## config.mk

```make
export PLATFORM = ihp-sg13g2
export DESIGN_NAME = cipher_byte_serializer
export DESIGN_NICKNAME = d
export VERILOG_FILES = /design/src/rtl/cipher_byte_serializer.sv
export SDC_FILE = /design/constraint.sdc
export NUM_CORES = 1
export LEC_CHECK = 0
export BUFFER_PORTS_ARGS = -buffer_cell sg13g2_buf_2
export CAP_MARGIN = 15
export CORE_UTILIZATION = 50
export DETAILED_ROUTE_END_ITERATION = 6
export GPL_TIMING_DRIVEN = 1
export PLACE_DENSITY = 0.75
export SLEW_MARGIN = 5
export SYNTH_ARGS = -nofsm -noshare
export SYNTH_HDL_FRONTEND = slang
export SYNTH_SLANG_ARGS = --single-unit
```

## constraint.sdc

```tcl
create_clock -name clk -period 1.7 [get_ports clk]
set_input_delay 0 -clock clk [delete_from_list [all_inputs] [get_ports clk]]
set_output_delay 0 -clock clk [all_outputs]
set_load 0.05 [all_outputs]
```

## src/rtl/cipher_byte_serializer.sv

```systemverilog
// Ciphertext egress stage: buffers 64-bit cipher blocks in a small FIFO and
// streams them out MSB-first as bytes over a valid/ready handshake.
module cipher_byte_serializer #(
    parameter  int DEPTH = 4,
    localparam int AW    = $clog2(DEPTH),
    localparam int CW    = $clog2(DEPTH + 1)
) (
    input  logic          clk,
    input  logic          n_rst,
    input  logic [63:0]   block_in,
    input  logic          block_valid,
    output logic [7:0]    byte_out,
    output logic          byte_valid,
    input  logic          byte_ready,
    output logic          block_sent,
    output logic [CW-1:0] fifo_count,
    output logic          overflow,
    input  logic          ovf_clr
);

    typedef enum logic {IDLE, SEND} state_t;

    state_t        state_q, state_d;
    logic [63:0]   shift_q, shift_d;
    logic [2:0]    idx_q, idx_d;
    logic [AW-1:0] wr_ptr_q, wr_ptr_d;
    logic [AW-1:0] rd_ptr_q, rd_ptr_d;
    logic [CW-1:0] count_q, count_d;
    logic          overflow_q, overflow_d;
    logic          block_sent_q, block_sent_d;
    logic [63:0]   mem_q [DEPTH];

    logic push;
    logic pop;
    logic drop;
    logic full;
    logic nonempty;

    assign full       = (count_q == CW'(DEPTH));
    assign nonempty   = (count_q != '0);
    assign byte_out   = shift_q[63:56];
    assign byte_valid = (state_q == SEND);
    assign block_sent = block_sent_q;
    assign fifo_count = count_q;
    assign overflow   = overflow_q;

    // Next-state: serializer FSM, FIFO pointer/count bookkeeping and overflow flag.
    always_comb begin
        state_d      = state_q;
        shift_d      = shift_q;
        idx_d        = idx_q;
        wr_ptr_d     = wr_ptr_q;
        rd_ptr_d     = rd_ptr_q;
        count_d      = count_q;
        overflow_d   = overflow_q;
        block_sent_d = 1'b0;
        pop          = 1'b0;

        case (state_q)
            IDLE: begin
                // A block pushed this cycle is not visible yet: no bypass.
                if (nonempty) begin
                    pop     = 1'b1;
                    shift_d = mem_q[rd_ptr_q];
                    idx_d   = 3'd0;
                    state_d = SEND;
                end
            end
            SEND: begin
                if (byte_ready) begin
                    if (idx_q != 3'd7) begin
                        shift_d = {shift_q[55:0], 8'h00};
                        idx_d   = idx_q + 3'd1;
                    end else begin
                        block_sent_d = 1'b1;
                        if (nonempty) begin
                            // Chain straight into the next block: no bubble.
                            pop     = 1'b1;
                            shift_d = mem_q[rd_ptr_q];
                            idx_d   = 3'd0;
                        end else begin
                            state_d = IDLE;
                        end
                    end
                end
            end
            default: state_d = IDLE;
        endcase

        // A pop in the same cycle frees the slot, so a full FIFO can still accept.
        push = block_valid && (!full || pop);
        drop = block_valid && full && !pop;

        if (push) wr_ptr_d = wr_ptr_q + AW'(1);
        if (pop)  rd_ptr_d = rd_ptr_q + AW'(1);

        case ({push, pop})
            2'b10:   count_d = count_q + CW'(1);
            2'b01:   count_d = count_q - CW'(1);
            default: count_d = count_q;
        endcase

        // Drop wins over clear so a coincident drop is never lost.
        if (drop)         overflow_d = 1'b1;
        else if (ovf_clr) overflow_d = 1'b0;
    end

    // State registers; reset discards any partial block and all queued blocks.
    always_ff @(posedge clk or negedge n_rst) begin
        if (!n_rst) begin
            state_q      <= IDLE;
            shift_q      <= '0;
            idx_q        <= '0;
            wr_ptr_q     <= '0;
            rd_ptr_q     <= '0;
            count_q      <= '0;
            overflow_q   <= 1'b0;
            block_sent_q <= 1'b0;
        end else begin
            state_q      <= state_d;
            shift_q      <= shift_d;
            idx_q        <= idx_d;
            wr_ptr_q     <= wr_ptr_d;
            rd_ptr_q     <= rd_ptr_d;
            count_q      <= count_d;
            overflow_q   <= overflow_d;
            block_sent_q <= block_sent_d;
        end
    end

    // FIFO storage; contents are meaningless after reset since pointers/count clear.
    always_ff @(posedge clk) begin
        if (push) mem_q[wr_ptr_q] <= block_in;
    end

endmodule

```

# [Word-level counts from Yosys, hierarchy flattened]
# Memory sizes are Yosys's and may differ from the RTL's.
# Cells that the tools add are included.
# Widths: inputs -> output; s select.
[word_totals] ff_bits=77 ram_bits=256 inputBits=69 out_inout_bits=14 word_cells=52 mem_count=1
[op_classes] add_sub_neg=5 eq_ne=5 mux=23 bitwise_logic=1 n_reduce_logical=9
[memory_table] name="mem_q" depth=4 width=64 read_ports=1 rd_ports_with_merged_regs=0 wr=1 line_no="31" source="logic [63:0] mem_q [DEPTH];"
[ops] operator="$mux 64" count=3
[ops] operator="$pmux 64 s2" count=1
[ops] operator="$mux 1" count=12
[ops] operator="$pmux 3 s2" count=2
[ops] operator="$mux 3" count=3
[ops] operator="$add 3x1->3 const B" count=2
[ops] operator="$add 2x1->2 const B" count=2
[ops] operator="$pmux 1 s2" count=2
[ops] operator="$reduce_bool 2->1" count=2
[ops] operator="$eq 3x3->1 const B" count=1
[ops] operator="$logic_and 1x1->1" count=3
[ops] operator="$ne 3x3->1 const B" count=1
[ops] operator="$reduce_bool 3->1" count=1
[ops] operator="$sub 3x1->3 const B" count=1
[ops] operator="$eq 2x1->1 const B" count=1
[ops] operator="$eq 2x2->1 const B" count=1
[ops] operator="$logic_not 1->1" count=2
[ops] operator="$ne 2x2->1 const B" count=1
[ops] operator="$logic_or 1x1->1" count=1
[ops] operator="$not 1->1" count=1

# [Logic depth before layout (Yosys ltp)]
# Gate-level depths: netlist of the first run.
[depth] word_depth=9 depth_mapped=9 ltp_nobuf=4

# [Worst setup path before layout of the first run]
# Ideal clock, no wire load.
[synth_timing] path_kind="reg-to-reg" startpoint="register count_q[0] (netlist: fifo_count[0])" endpoint="memory mem_q[3][10]" setup_ns=0.122 arrival_ns=1.191 t_required_ns=1.578 slack_ns=0.387 path_stages_with_launch=9 n_path_buf=4 synth_period_minus_slack_ns=1.313 path_cell_list="dfrbpq_1 buf_2 nor2_2 nand4_1 buf_4 and4_1 buf_8 buf_8 mux2_1"
[synth_via] elab_chain_len=9 word_cells_on_any_way=11 cone_classes="eq/ne (1); mux (6); reduce/logical (4)"
[synth_lines] element="from (decl)" line_no="28" source="logic [CW-1:0] count_q, count_d;"
[synth_lines] element="from (signal assigned)" line_no="125" source="count_q <= count_d;"
[synth_lines] element="$reduce_bool 3->1" line_no="40" source="assign nonempty = (count_q != '0);"
[synth_lines] element="$mux 1" line_no="62, 76"
[synth_lines] element="$mux 1" line_no="71" source="if (idx_q != 3'd7) begin"
[synth_lines] element="$mux 1" line_no="70" source="if (byte_ready) begin"
[synth_lines] element="$pmux 1 s2" line_no="59" source="case (state_q)"
[synth_lines] element="$logic_or 1x1->1 (*)" line_no="91" source="push = block_valid && (!full || pop);"
[synth_lines] element="$logic_and 1x1->1 (*)" line_no="91"
[synth_lines] element="$mux 1 (*)" line_no="133" source="if (push) mem_q[wr_ptr_q] <= block_in;"
[synth_lines] element="$mux 1 (implied by the code) (*)" line_no="133"
[synth_lines] element="to (decl)" line_no="31"
# Mark *: on every way between the ends. The rest lies on a longest branch, timed or not.

# [Worst setup path in the final report of the first run]
[layout_timing] startpoint="register idx_q[0]" endpoint="memory mem_q[3][34]"
[layout_via] elab_chain_len=8
[layout_lines] element="from (decl)" line_no="25" source="logic [2:0] idx_q, idx_d;"
[layout_lines] element="from (signal assigned)" line_no="122" source="idx_q <= idx_d;"
[layout_lines] element="$ne 3x3->1" line_no="71"
[layout_lines] element="$mux 1" line_no="71"
[layout_lines] element="$mux 1" line_no="70"
[layout_lines] element="$pmux 1 s2" line_no="59"
[layout_lines] element="$logic_or 1x1->1" line_no="91"
[layout_lines] element="$logic_and 1x1->1" line_no="91"
[layout_lines] element="$mux 1" line_no="133"
[layout_lines] element="$mux 1 (implied by the code)" line_no="133"
# Every way passes these cells.

==> results of run 1 <==
final cells by class:
type	count	area, um2
clock buffers	58	2410
fillers	2373	19600
inverters	5	27.2
multi-input cells	562	9270
flip-flops and latches	333	16300
tie cells	256	1860
repair buffers	278	2960
how the worst min path moves through the flow:
| stage | end | slack, ns | cells after the start |
|---|---|---|---|
| 3_5_place_dp | overflow | 0.20 | 3 |
| 3_3_place_gp | overflow | 0.21 | 3 |
| 2_1_floorplan | block_sent | 0.1 | 0 |
| 4_1_cts | overflow | 0.22 | 4 |
| 6_report | overflow | 0.24 | 4 |
| 5_1_grt | overflow | 0.23 | 4 |
cells in the mapped netlist, drive strengths merged:
cell,number,share of area (%)
a21o,11,0.52
nand3b,1,0.047
nand2b,2,0.067
and2,12,0.40
nand2,117,3.2
xor2,1,0.054
buf,84,4.7
a221oi,1,0.054
mux4,64,9.1
inv,5,0.10
o21ai,4,0.13
a22oi,59,2.4
a21oi,7,0.24
nor2b,3,0.10
nor2,3,0.094
or3,1,0.047
and4,1,0.054
nand3,7,0.24
dfrbpq,333,61
xnor2,4,0.22
nor3,2,0.067
tiehi,1,0.027
mux2,256,17
and3,1,0.047
nand4,5,0.20
sequential cells by signal, indices dropped and copies added, names as in the netlist:
signal      count
shift_q        64
idx_q           3
mem_q         256
byte_valid      1
rd_ptr_q        2
fifo_count      3
wr_ptr_q        2
block_sent      1
overflow        1
layer usage:
layer | vias to the layer above | global-route usage, % | share of wire, %
Metal4 | 0 | 0.0420 | 1.1
Metal2 | 3957 | 19.5 | 54
Metal5 | - | 0 | 0
Metal3 | 90 | 13.2 | 45
Metal1 | 4674 | - | -
logic make-up after synthesis:
| logic type | synth area share, % |
|---|---|
| DFF | 60.7 |
| muxes | 26.3 |
| and+or+nand+nor | 4.53 |
| buffers and inverters | 4.83 |
| AOI/OAI and AO/OA | 3.33 |
| xor gates and xnor gates | 0.270 |
| other | 0.0270 |
per-stage QoR:
step	hold slack, ns	setup slack (ns)	area [um2]
final	0.243	0.200	32800
after global routing	0.230	0.0441	32800
after floorplan	0.0970	0.387	28700
after detailed placement	0.195	0.139	29300
after CTS	0.219	0.101	32800
after global placement	0.209	0.203	29300
worst reg2reg max path: cells and delay by family (launching register included):
family                 cells  stage delay (ns)
buffers and inverters      4             0.49
DFF                        1             0.23
muxes                      1             0.19
and+or+nand+nor            3             0.46
what timing repair did:
item                                    4_1_cts  5_1_grt
setup buffers                                 0        2
endpoints found under the setup margin        0        7
hold buffers                                 68        0
hold endpoints to repair                    264        0
power by group:
group	switching, mW	internal [mW]
Clock	2.24	4.51
Sequential	1.26	15.3
Combinational	2.60	4.24
Total	6.10	24.1
==> results.yml, run 1 <==
run_status:
  status: "finished, final reports clean"
floorplanning:
  rows: 60
  fp.dieW_um: 267
  ios: 83
  coreArea_mm2: 0.0525
  initial_utilization_pct: 51.2
  taps: 0
  dieArea_mm2: 0.0712
  die_y_um: 267
global_routing:
  grtUsageTotal_pct: 8.04
  grt-ovfl-total: 0
  antenna_found_initial: 0
  grt_max_degree: 9
  grt_pass1_wl_mm: 68.8
  grt_pass1_vias: 9879
route:
  first_pass_iters: 4
  drt-metal2-wl_mm: 23.6
  drtIter0Drc: 273
  via_per_inst: 5.85
  drtAntennaViolNets: 0
  metal3WireLength_mm: 19.8
  totalWireLength_mm: 43.9
  wire_per_inst_um: 29.4
  drc: 0
  vias: 8721
  wl_metal4_um: 482
yosys:
  ys_seq_area_share_pct: 60.7
  synthDistinctLibCells: 30
  synth_seq_cells: 333
  synth_warnings: 1
  avgSynthCellArea_um2: 27.3
  synth_cells: 985
  syn-cell-area_mm2: 0.0269
clocking:
  clk_latency_ns: 0.32
  clockBufferDepth: 3
  tritoncts: "built"
  numCtsBuffers: 51
  cts.clk_slew.worst_paths_ns: 0.02
  clock_sinks: 333
  cts_resized: 0
  cts_max_level: 3
  cts_root_buffer: "buf_8"
setup_path:
  crit_path_start: "idx_q[0]"
  rrSetupSlack_ns: 0.20
  path_class: "flip-flop to flip-flop"
  critPathCaptureType: "flip-flop"
  cpMostUsedCell: "nand4_1"
  reg2reg_from: "idx_q[0]"
  crit_slowest_cell: "dfrbpq_1"
  cp_num_buf_inv: 4
  crit_path_max_fanout: 8
  max_stage_delay_ns: 0.23
  required_ns: 1.89
  endpoint: "mem_q[3][34]"
  path_depth: 8
  path_delay_family: "buffers and inverters"
  timing.rr.end: "mem_q[3][34]"
  worstSetupStartpointType: "flip-flop"
  arrival_ns: 1.70
  cp_cell_sequence: "nand4_1, nand4_1, buf_4, buf_1, and4_1, buf_8, buf_2, mux2_1"
  reg2reg_depth: 8
pwr:
  peakVddDrop_mv: 24.1
  p_leak_nw: 1500
  power_mw: 30.2
  p_per_area_mw_per_mm2: 919
sta:
  maxSlewHeadroom_pct: 83.5
  hold_viol: 0
  max_freq_mhz: 667
  drv_fanout: 0
  slew_viol_final: 0
  tns_ns: 0
  setup_viol: 0
  skew_ns: 0.00851
  min_period_ns: 1.50
  min_period_over_period_pct: 88.3
  rsz0062_at_grt: "false"
  worst_pin_slew_ns: 0.413
min_path:
  hold_path.class: "input pin to flip-flop"
  hold_start: "ovf_clr"
layout:
  layout.cells.most_common: "dfrbpq_1"
  final_cell_mix: "333 x dfrbpq_1, 256 x mux2_1, 256 x tiehi, 123 x buf_2, 117 x nand2_1"
  drive_gt1_share_pct: 12.7
  nets: 1556
  area_growth_pct: 22.1
  layout.cells.non_filler: 1492
  diodes: 0
  final_util_pct: 62.6
placement:
  dp_cells: 1364
  routabilityCongestion: 0.481
  port_buffers: 82
  hpwlAfterDp_mm: 32.8
job:
  drv_cap: 0
No activity file was read; power rests on OpenSTA's default activity.
==> inputs of run 2 (changes only) <==
==> constraint.sdc (replaced) <==
create_clock -name clk -period 1.7 [get_ports clk]
set_input_delay 0.34 -clock clk [delete_from_list [all_inputs] [get_ports clk]]
set_output_delay 0.34 -clock clk [all_outputs]
set_load 0.01 [all_outputs]
==> run 2 against run 1 <==
Register-to-register slack improved by 0.02 ns. Wire length rose by 0.26%. Worst setup slack improved by 0.015 ns. Non-clock buffer count fell by 66. Via count fell by 1.8%. Sequential share of layout area rose by 1.3 points. Critical endpoint is now mem_q[1][36]. Clock skew fell by 0.0013 ns. First-iteration DRC count rose by 21%. Sequential cell count did not move. Power rose by 0.19%.
==> results.yml, run 2 (synthesis results as in run 1) <==
clocking:
  clockBufferDepth: 3
  cts_hold_buf: 0
  post_cts.repair.setup_buffers: 0
  cts_root_buffer: "buf_8"
  cts.clk_slew.worst_paths_ns: 0.03
  clock_sinks: 333
  clk_latency_ns: 0.33
  tritoncts: "built"
  cts_max_level: 3
  numCtsBuffers: 51
  cts_resized: 0
floorplanning:
  initial_utilization_pct: 51.2
  coreArea_mm2: 0.0525
  ios: 83
  taps: 0
  fp.dieW_um: 267
  rows: 60
  dieArea_mm2: 0.0712
  die_y_um: 267
global_routing:
  use_metal4_pct: 0.0300
  grt_pass1_wl_mm: 68.6
  grt_use_metal2_pct: 19.7
  grt_max_degree: 9
  grt-ovfl-total: 0
  grt_pass1_vias: 9677
  antenna_found_initial: 0
  busiest_layer: "Metal2"
  grt_util_metal3_pct: 13.3
  grtUsageTotal_pct: 8.09
setup_path:
  crit_path_max_fanout: 8
  worstSetupStartpointType: "flip-flop"
  arrival_ns: 1.69
  required_ns: 1.90
  critPathCaptureType: "flip-flop"
  path_class: "flip-flop to flip-flop"
sta:
  hold_slack_ns: 0.209
  hold_viol: 0
  rsz0062_at_grt: "false"
  skew_ns: 0.00721
  min_period_ns: 1.49
  max_freq_mhz: 673
  slew_viol_final: 0
  maxSlewHeadroom_pct: 86.4
  setup_viol: 0
  drv_fanout: 0
  tns_ns: 0
  worst_pin_slew_ns: 0.341
  min_period_over_period_pct: 87.4
layout:
  final_cell_mix: "333 x dfrbpq_1, 256 x mux2_1, 256 x tiehi, 117 x nand2_1, 101 x buf_2"
  area_growth_pct: 19.1
  diodes: 0
  nets: 1490
  largest_register_ffs: 256
  n_fill_cell: 2401
  top_regs: "mem_q: 256 flops, shift_q: 64 flops"
  drive_gt1_share_pct: 13.7
  largest-register: "mem_q"
  layout.cells.most_common: "dfrbpq_1"
placement:
  port_buffers: 82
  routabilityCongestion: 0.483
  hpwlAfterDp_mm: 33.1
route:
  first_pass_iters: 4
  drtIter0Drc: 331
  via_per_inst: 6.00
  drtAntennaViolNets: 0
  drc: 0
  totalWireLength_mm: 44.0
  wire_per_inst_um: 30.8
  vias: 8562
pwr:
  power_mw: 30.2
  p_leak_nw: 1540
  p_per_area_mw_per_mm2: 944
  peakVddDrop_mv: 40.7
min_path:
  hold_path.class: "input pin to flip-flop"
job:
  drv_cap: 0
run_status:
  status: "finished, final reports clean"
==> run 2: cell count changes in the layout (fill, tap and decap cells not counted) <==
cell and change:
dlygate4sd3_1 -68, buf_2 -22, buf_4 +18, buf_8 +11, buf_1 -5
==> run 2: worst max-delay path, cell delays in order (launching register included) <==
cell      delay, ns
dfrbpq_1       0.21
nor2_2         0.12
nand4_1        0.31
nand4_1        0.17
buf_2          0.20
buf_4          0.18
mux2_1         0.17
==> run 2: power by group <==
group	switching, mW	internal (mW)	total [mW]
Clock	2.29	4.51	6.80
Sequential	1.24	15.3	16.6
Combinational	2.55	4.32	6.87
==> run 2: cell type report <==
class	instances	area [um2]	area share, %
Sequential cell	333	16300	50.9
Multi-Input combinational cell	562	9270	29.0
Tie cell	256	1860	5.80
Timing Repair Buffer	212	2140	6.68
Clock buffer	58	2410	7.54
Inverter	5	27.2	0.0850
==> run 2: path summary, 6_finish.rpt <==
path | cells after the start | from | to | slack (ns)
worst min register to register | 2 | shift_q[1] | shift_q[9] | 0.29
worst min-delay path | 3 | ovf_clr | overflow | 0.21
worst max-delay path | 6 | fifo_count[0] | mem_q[1][36] | 0.21
worst max register to register | 6 | fifo_count[0] | mem_q[1][36] | 0.21
min in group asynchronous | 2 | n_rst | shift_q[45] | 0.42
max in group asynchronous | 3 | n_rst | fifo_count[0] | 0.92
==> run 2: stage by stage <==
step                setup WS (ns)  instances  utilization (%)  cell area (um2)
finish                      0.215       1426             61.0            32000
global placement           0.0622       1368             56.4            29600
floorplan                   0.374       1240                -            28700
CTS                         0.193       1426             61.0            32000
detailed placement         0.0589       1368             56.4            29600
global route               0.0645       1426             61.0            32000
==> run 2: routing by layer <==
layer   part of all wire (%)  wire, um  vias to the layer above
Metal5                 0.016         7                        -
Metal4                   1.1       494                        2
Metal3                    45     19900                       86
Metal2                    54     23600                     3919
Metal1                     -         -                     4555
==> inputs of run 3 (changes only) <==
--- a/config.mk
+++ b/config.mk
@@ -7,6 +7,7 @@
 export LEC_CHECK = 0
 export BUFFER_PORTS_ARGS = -buffer_cell sg13g2_buf_2
 export CAP_MARGIN = 15
+export CORE_MARGIN = 20
 export CORE_UTILIZATION = 50
 export DETAILED_ROUTE_END_ITERATION = 6
 export GPL_TIMING_DRIVEN = 1
==> run 3 against run 2 <==
Critical endpoint is now mem_q[1][58]. Fmax increased by 0.72%. Worst setup slack improved by 0.011 ns. Power increased by 0.11%. Highest routed layer unchanged. Combinational power increased by 0.9%. Sequential share of layout area decreased by 0.17 points. Sequential cell count unchanged. Core utilization increased by 0.21 points. Design area increased by 0.34%. Sequential power about the same. Register-to-register slack about the same. Critical path type unchanged. Clock power about the same.
==> results.yml, run 3 (synthesis results as in run 1) <==
layout:
  nets: 1487
  diodes: 0
  area_growth_pct: 19.5
  layout.cells.most_common: "dfrbpq_1"
  multi_input_area_mm2: 0.00927
  top_regs: "mem_q: 256 flops, shift_q: 64 flops"
  largest-register: "mem_q"
  largest_register_ffs: 256
  n_fill_cell: 2404
  drive_gt1_share_pct: 14.2
  register_area_mm2: 0.0163
  fin_area_mm2: 0.0321
  final_cell_mix: "333 x dfrbpq_1, 256 x mux2_1, 256 x tiehi, 117 x nand2_1, 100 x buf_2"
route:
  drtIter0Drc: 266
  drc: 0
  first_pass_iters: 4
  wl_metal4_um: 422
  vias: 8425
  wire_per_inst_um: 30.6
  drt-metal2-wl_mm: 23.4
  via_per_inst: 5.92
  metal3WireLength_mm: 19.7
  drtAntennaViolNets: 0
  totalWireLength_mm: 43.6
floorplanning:
  rows: 60
  initial_utilization_pct: 51.2
  ios: 83
  die_y_um: 272
  coreArea_mm2: 0.0525
  taps: 0
  fp.dieW_um: 272
  dieArea_mm2: 0.0739
setup_path:
  crit_slowest_cell: "nand4_1"
  crit_path_max_fanout: 6
  arrival_ns: 1.66
  path_delay_family: "simple AND/OR/NAND/NOR gates"
  reg2reg_from: "fifo_count[0]"
  max_stage_delay_ns: 0.35
  rrSetupSlack_ns: 0.23
  cpMostUsedCell: "nand4_1"
  path_class: "flip-flop to flip-flop"
  worstSetupStartpointType: "flip-flop"
  cp_num_buf_inv: 2
  timing.rr.end: "mem_q[1][58]"
  reg2reg_depth: 6
  critPathCaptureType: "flip-flop"
  cp_cell_sequence: "nor2_2, nand4_1, nand4_1, buf_2, buf_8, mux2_1"
  required_ns: 1.89
placement:
  placed_cell_area_mm2: 0.0297
  hpwlAfterDp_mm: 33.0
  port_buffers: 82
  pre_cts_slack_ns: 0.0392
  routabilityCongestion: 0.484
sta:
  worst_pin_slew_ns: 0.370
  slew_viol_final: 0
  worst_slack_ns: 0.226
  rsz0062_at_grt: "false"
  min_period_over_period_pct: 86.7
  tns_ns: 0
  maxSlewHeadroom_pct: 85.2
  setup_viol: 0
  max_freq_mhz: 678
  skew_ns: 0.00882
  hold_viol: 0
  min_period_ns: 1.47
  drv_fanout: 0
  hold_slack_ns: 0.211
pwr:
  p_per_area_mw_per_mm2: 942
  peakVddDrop_mv: 16.9
  p_leak_nw: 1530
min_path:
  holdPathEnd: "overflow"
  whs_path_depth: 3
  hold_start: "ovf_clr"
  hold_path.class: "input pin to flip-flop"
clocking:
  cts_hold_buf: 0
  post_cts.repair.setup_buffers: 0
  cts_resized: 0
  tritoncts: "built"
  numCtsBuffers: 51
  cts.clk_slew.worst_paths_ns: 0.03
  clock_sinks: 333
  clockBufferDepth: 3
  clk_latency_ns: 0.32
  cts_max_level: 3
  cts_root_buffer: "buf_8"
global_routing:
  grt_pass1_wl_mm: 67.8
  grt_pass1_vias: 9556
  grt-ovfl-total: 0
  grtUsageTotal_pct: 7.79
  grt_max_degree: 9
  antenna_found_initial: 0
run_status:
  status: "finished, final reports clean"
job:
  drv_cap: 0
==> run 3: cell count changes in the layout (fill, tap and decap cells not counted) <==
cell | previous run | this run
buf_8 | 27 | 36
buf_1 | 75 | 66
buf_2 | 101 | 100
buf_4 | 19 | 17
==> run 3: stage by stage <==
stage / instances / util [%] / power (mW)
2_1_floorplan: 1240 / - / 21.8
3_3_place_gp: 1365 / 56.6 / 23.4
3_5_place_dp: 1365 / 56.6 / 23.6
4_1_cts: 1423 / 61.2 / 30.4
5_1_grt: 1423 / 61.2 / 31.4
6_report: 1423 / 61.2 / 30.3
==> run 3: worst max path at each step <==
stage                   from      endpoint  cells past startpoint
2_1_floorplan     byte_ready  mem_q[3][10]                      8
3_3_place_gp      byte_ready  mem_q[2][33]                      7
3_5_place_dp      byte_ready  mem_q[0][37]                      7
4_1_cts        fifo_count[0]  mem_q[0][27]                      6
5_1_grt        fifo_count[0]  mem_q[1][23]                      6
6_report       fifo_count[0]  mem_q[1][58]                      6
==> run 3: layer usage <==
layer	track usage [%]	vias to the layer above	part of all wire, %
Metal1	-	4551	-
Metal5	0	-	0.0046
Metal4	0	2	0.97
Metal3	12.9	83	45
Metal2	18.9	3789	54
==> run 3: layout make-up <==
type | count | area share (%)
Inverter | 5 | 0.0847
Clock buffer | 58 | 7.51
Timing Repair Buffer | 209 | 6.99
Sequential cell | 333 | 50.8
Multi-Input combinational cell | 562 | 28.9
Tie cell | 256 | 5.78
==> run 3: tightest hold or removal path, cell delays in order <==
cell,delay [ns]
buf_2,0.05
nor2b_1,0.03
a21o_1,0.07
==> run 3: power by group <==
part	switching, mW	total (mW)	internal [mW]
logic	2.51	6.93	4.42
registers	1.23	16.6	15.3
clock network	2.27	6.78	4.51
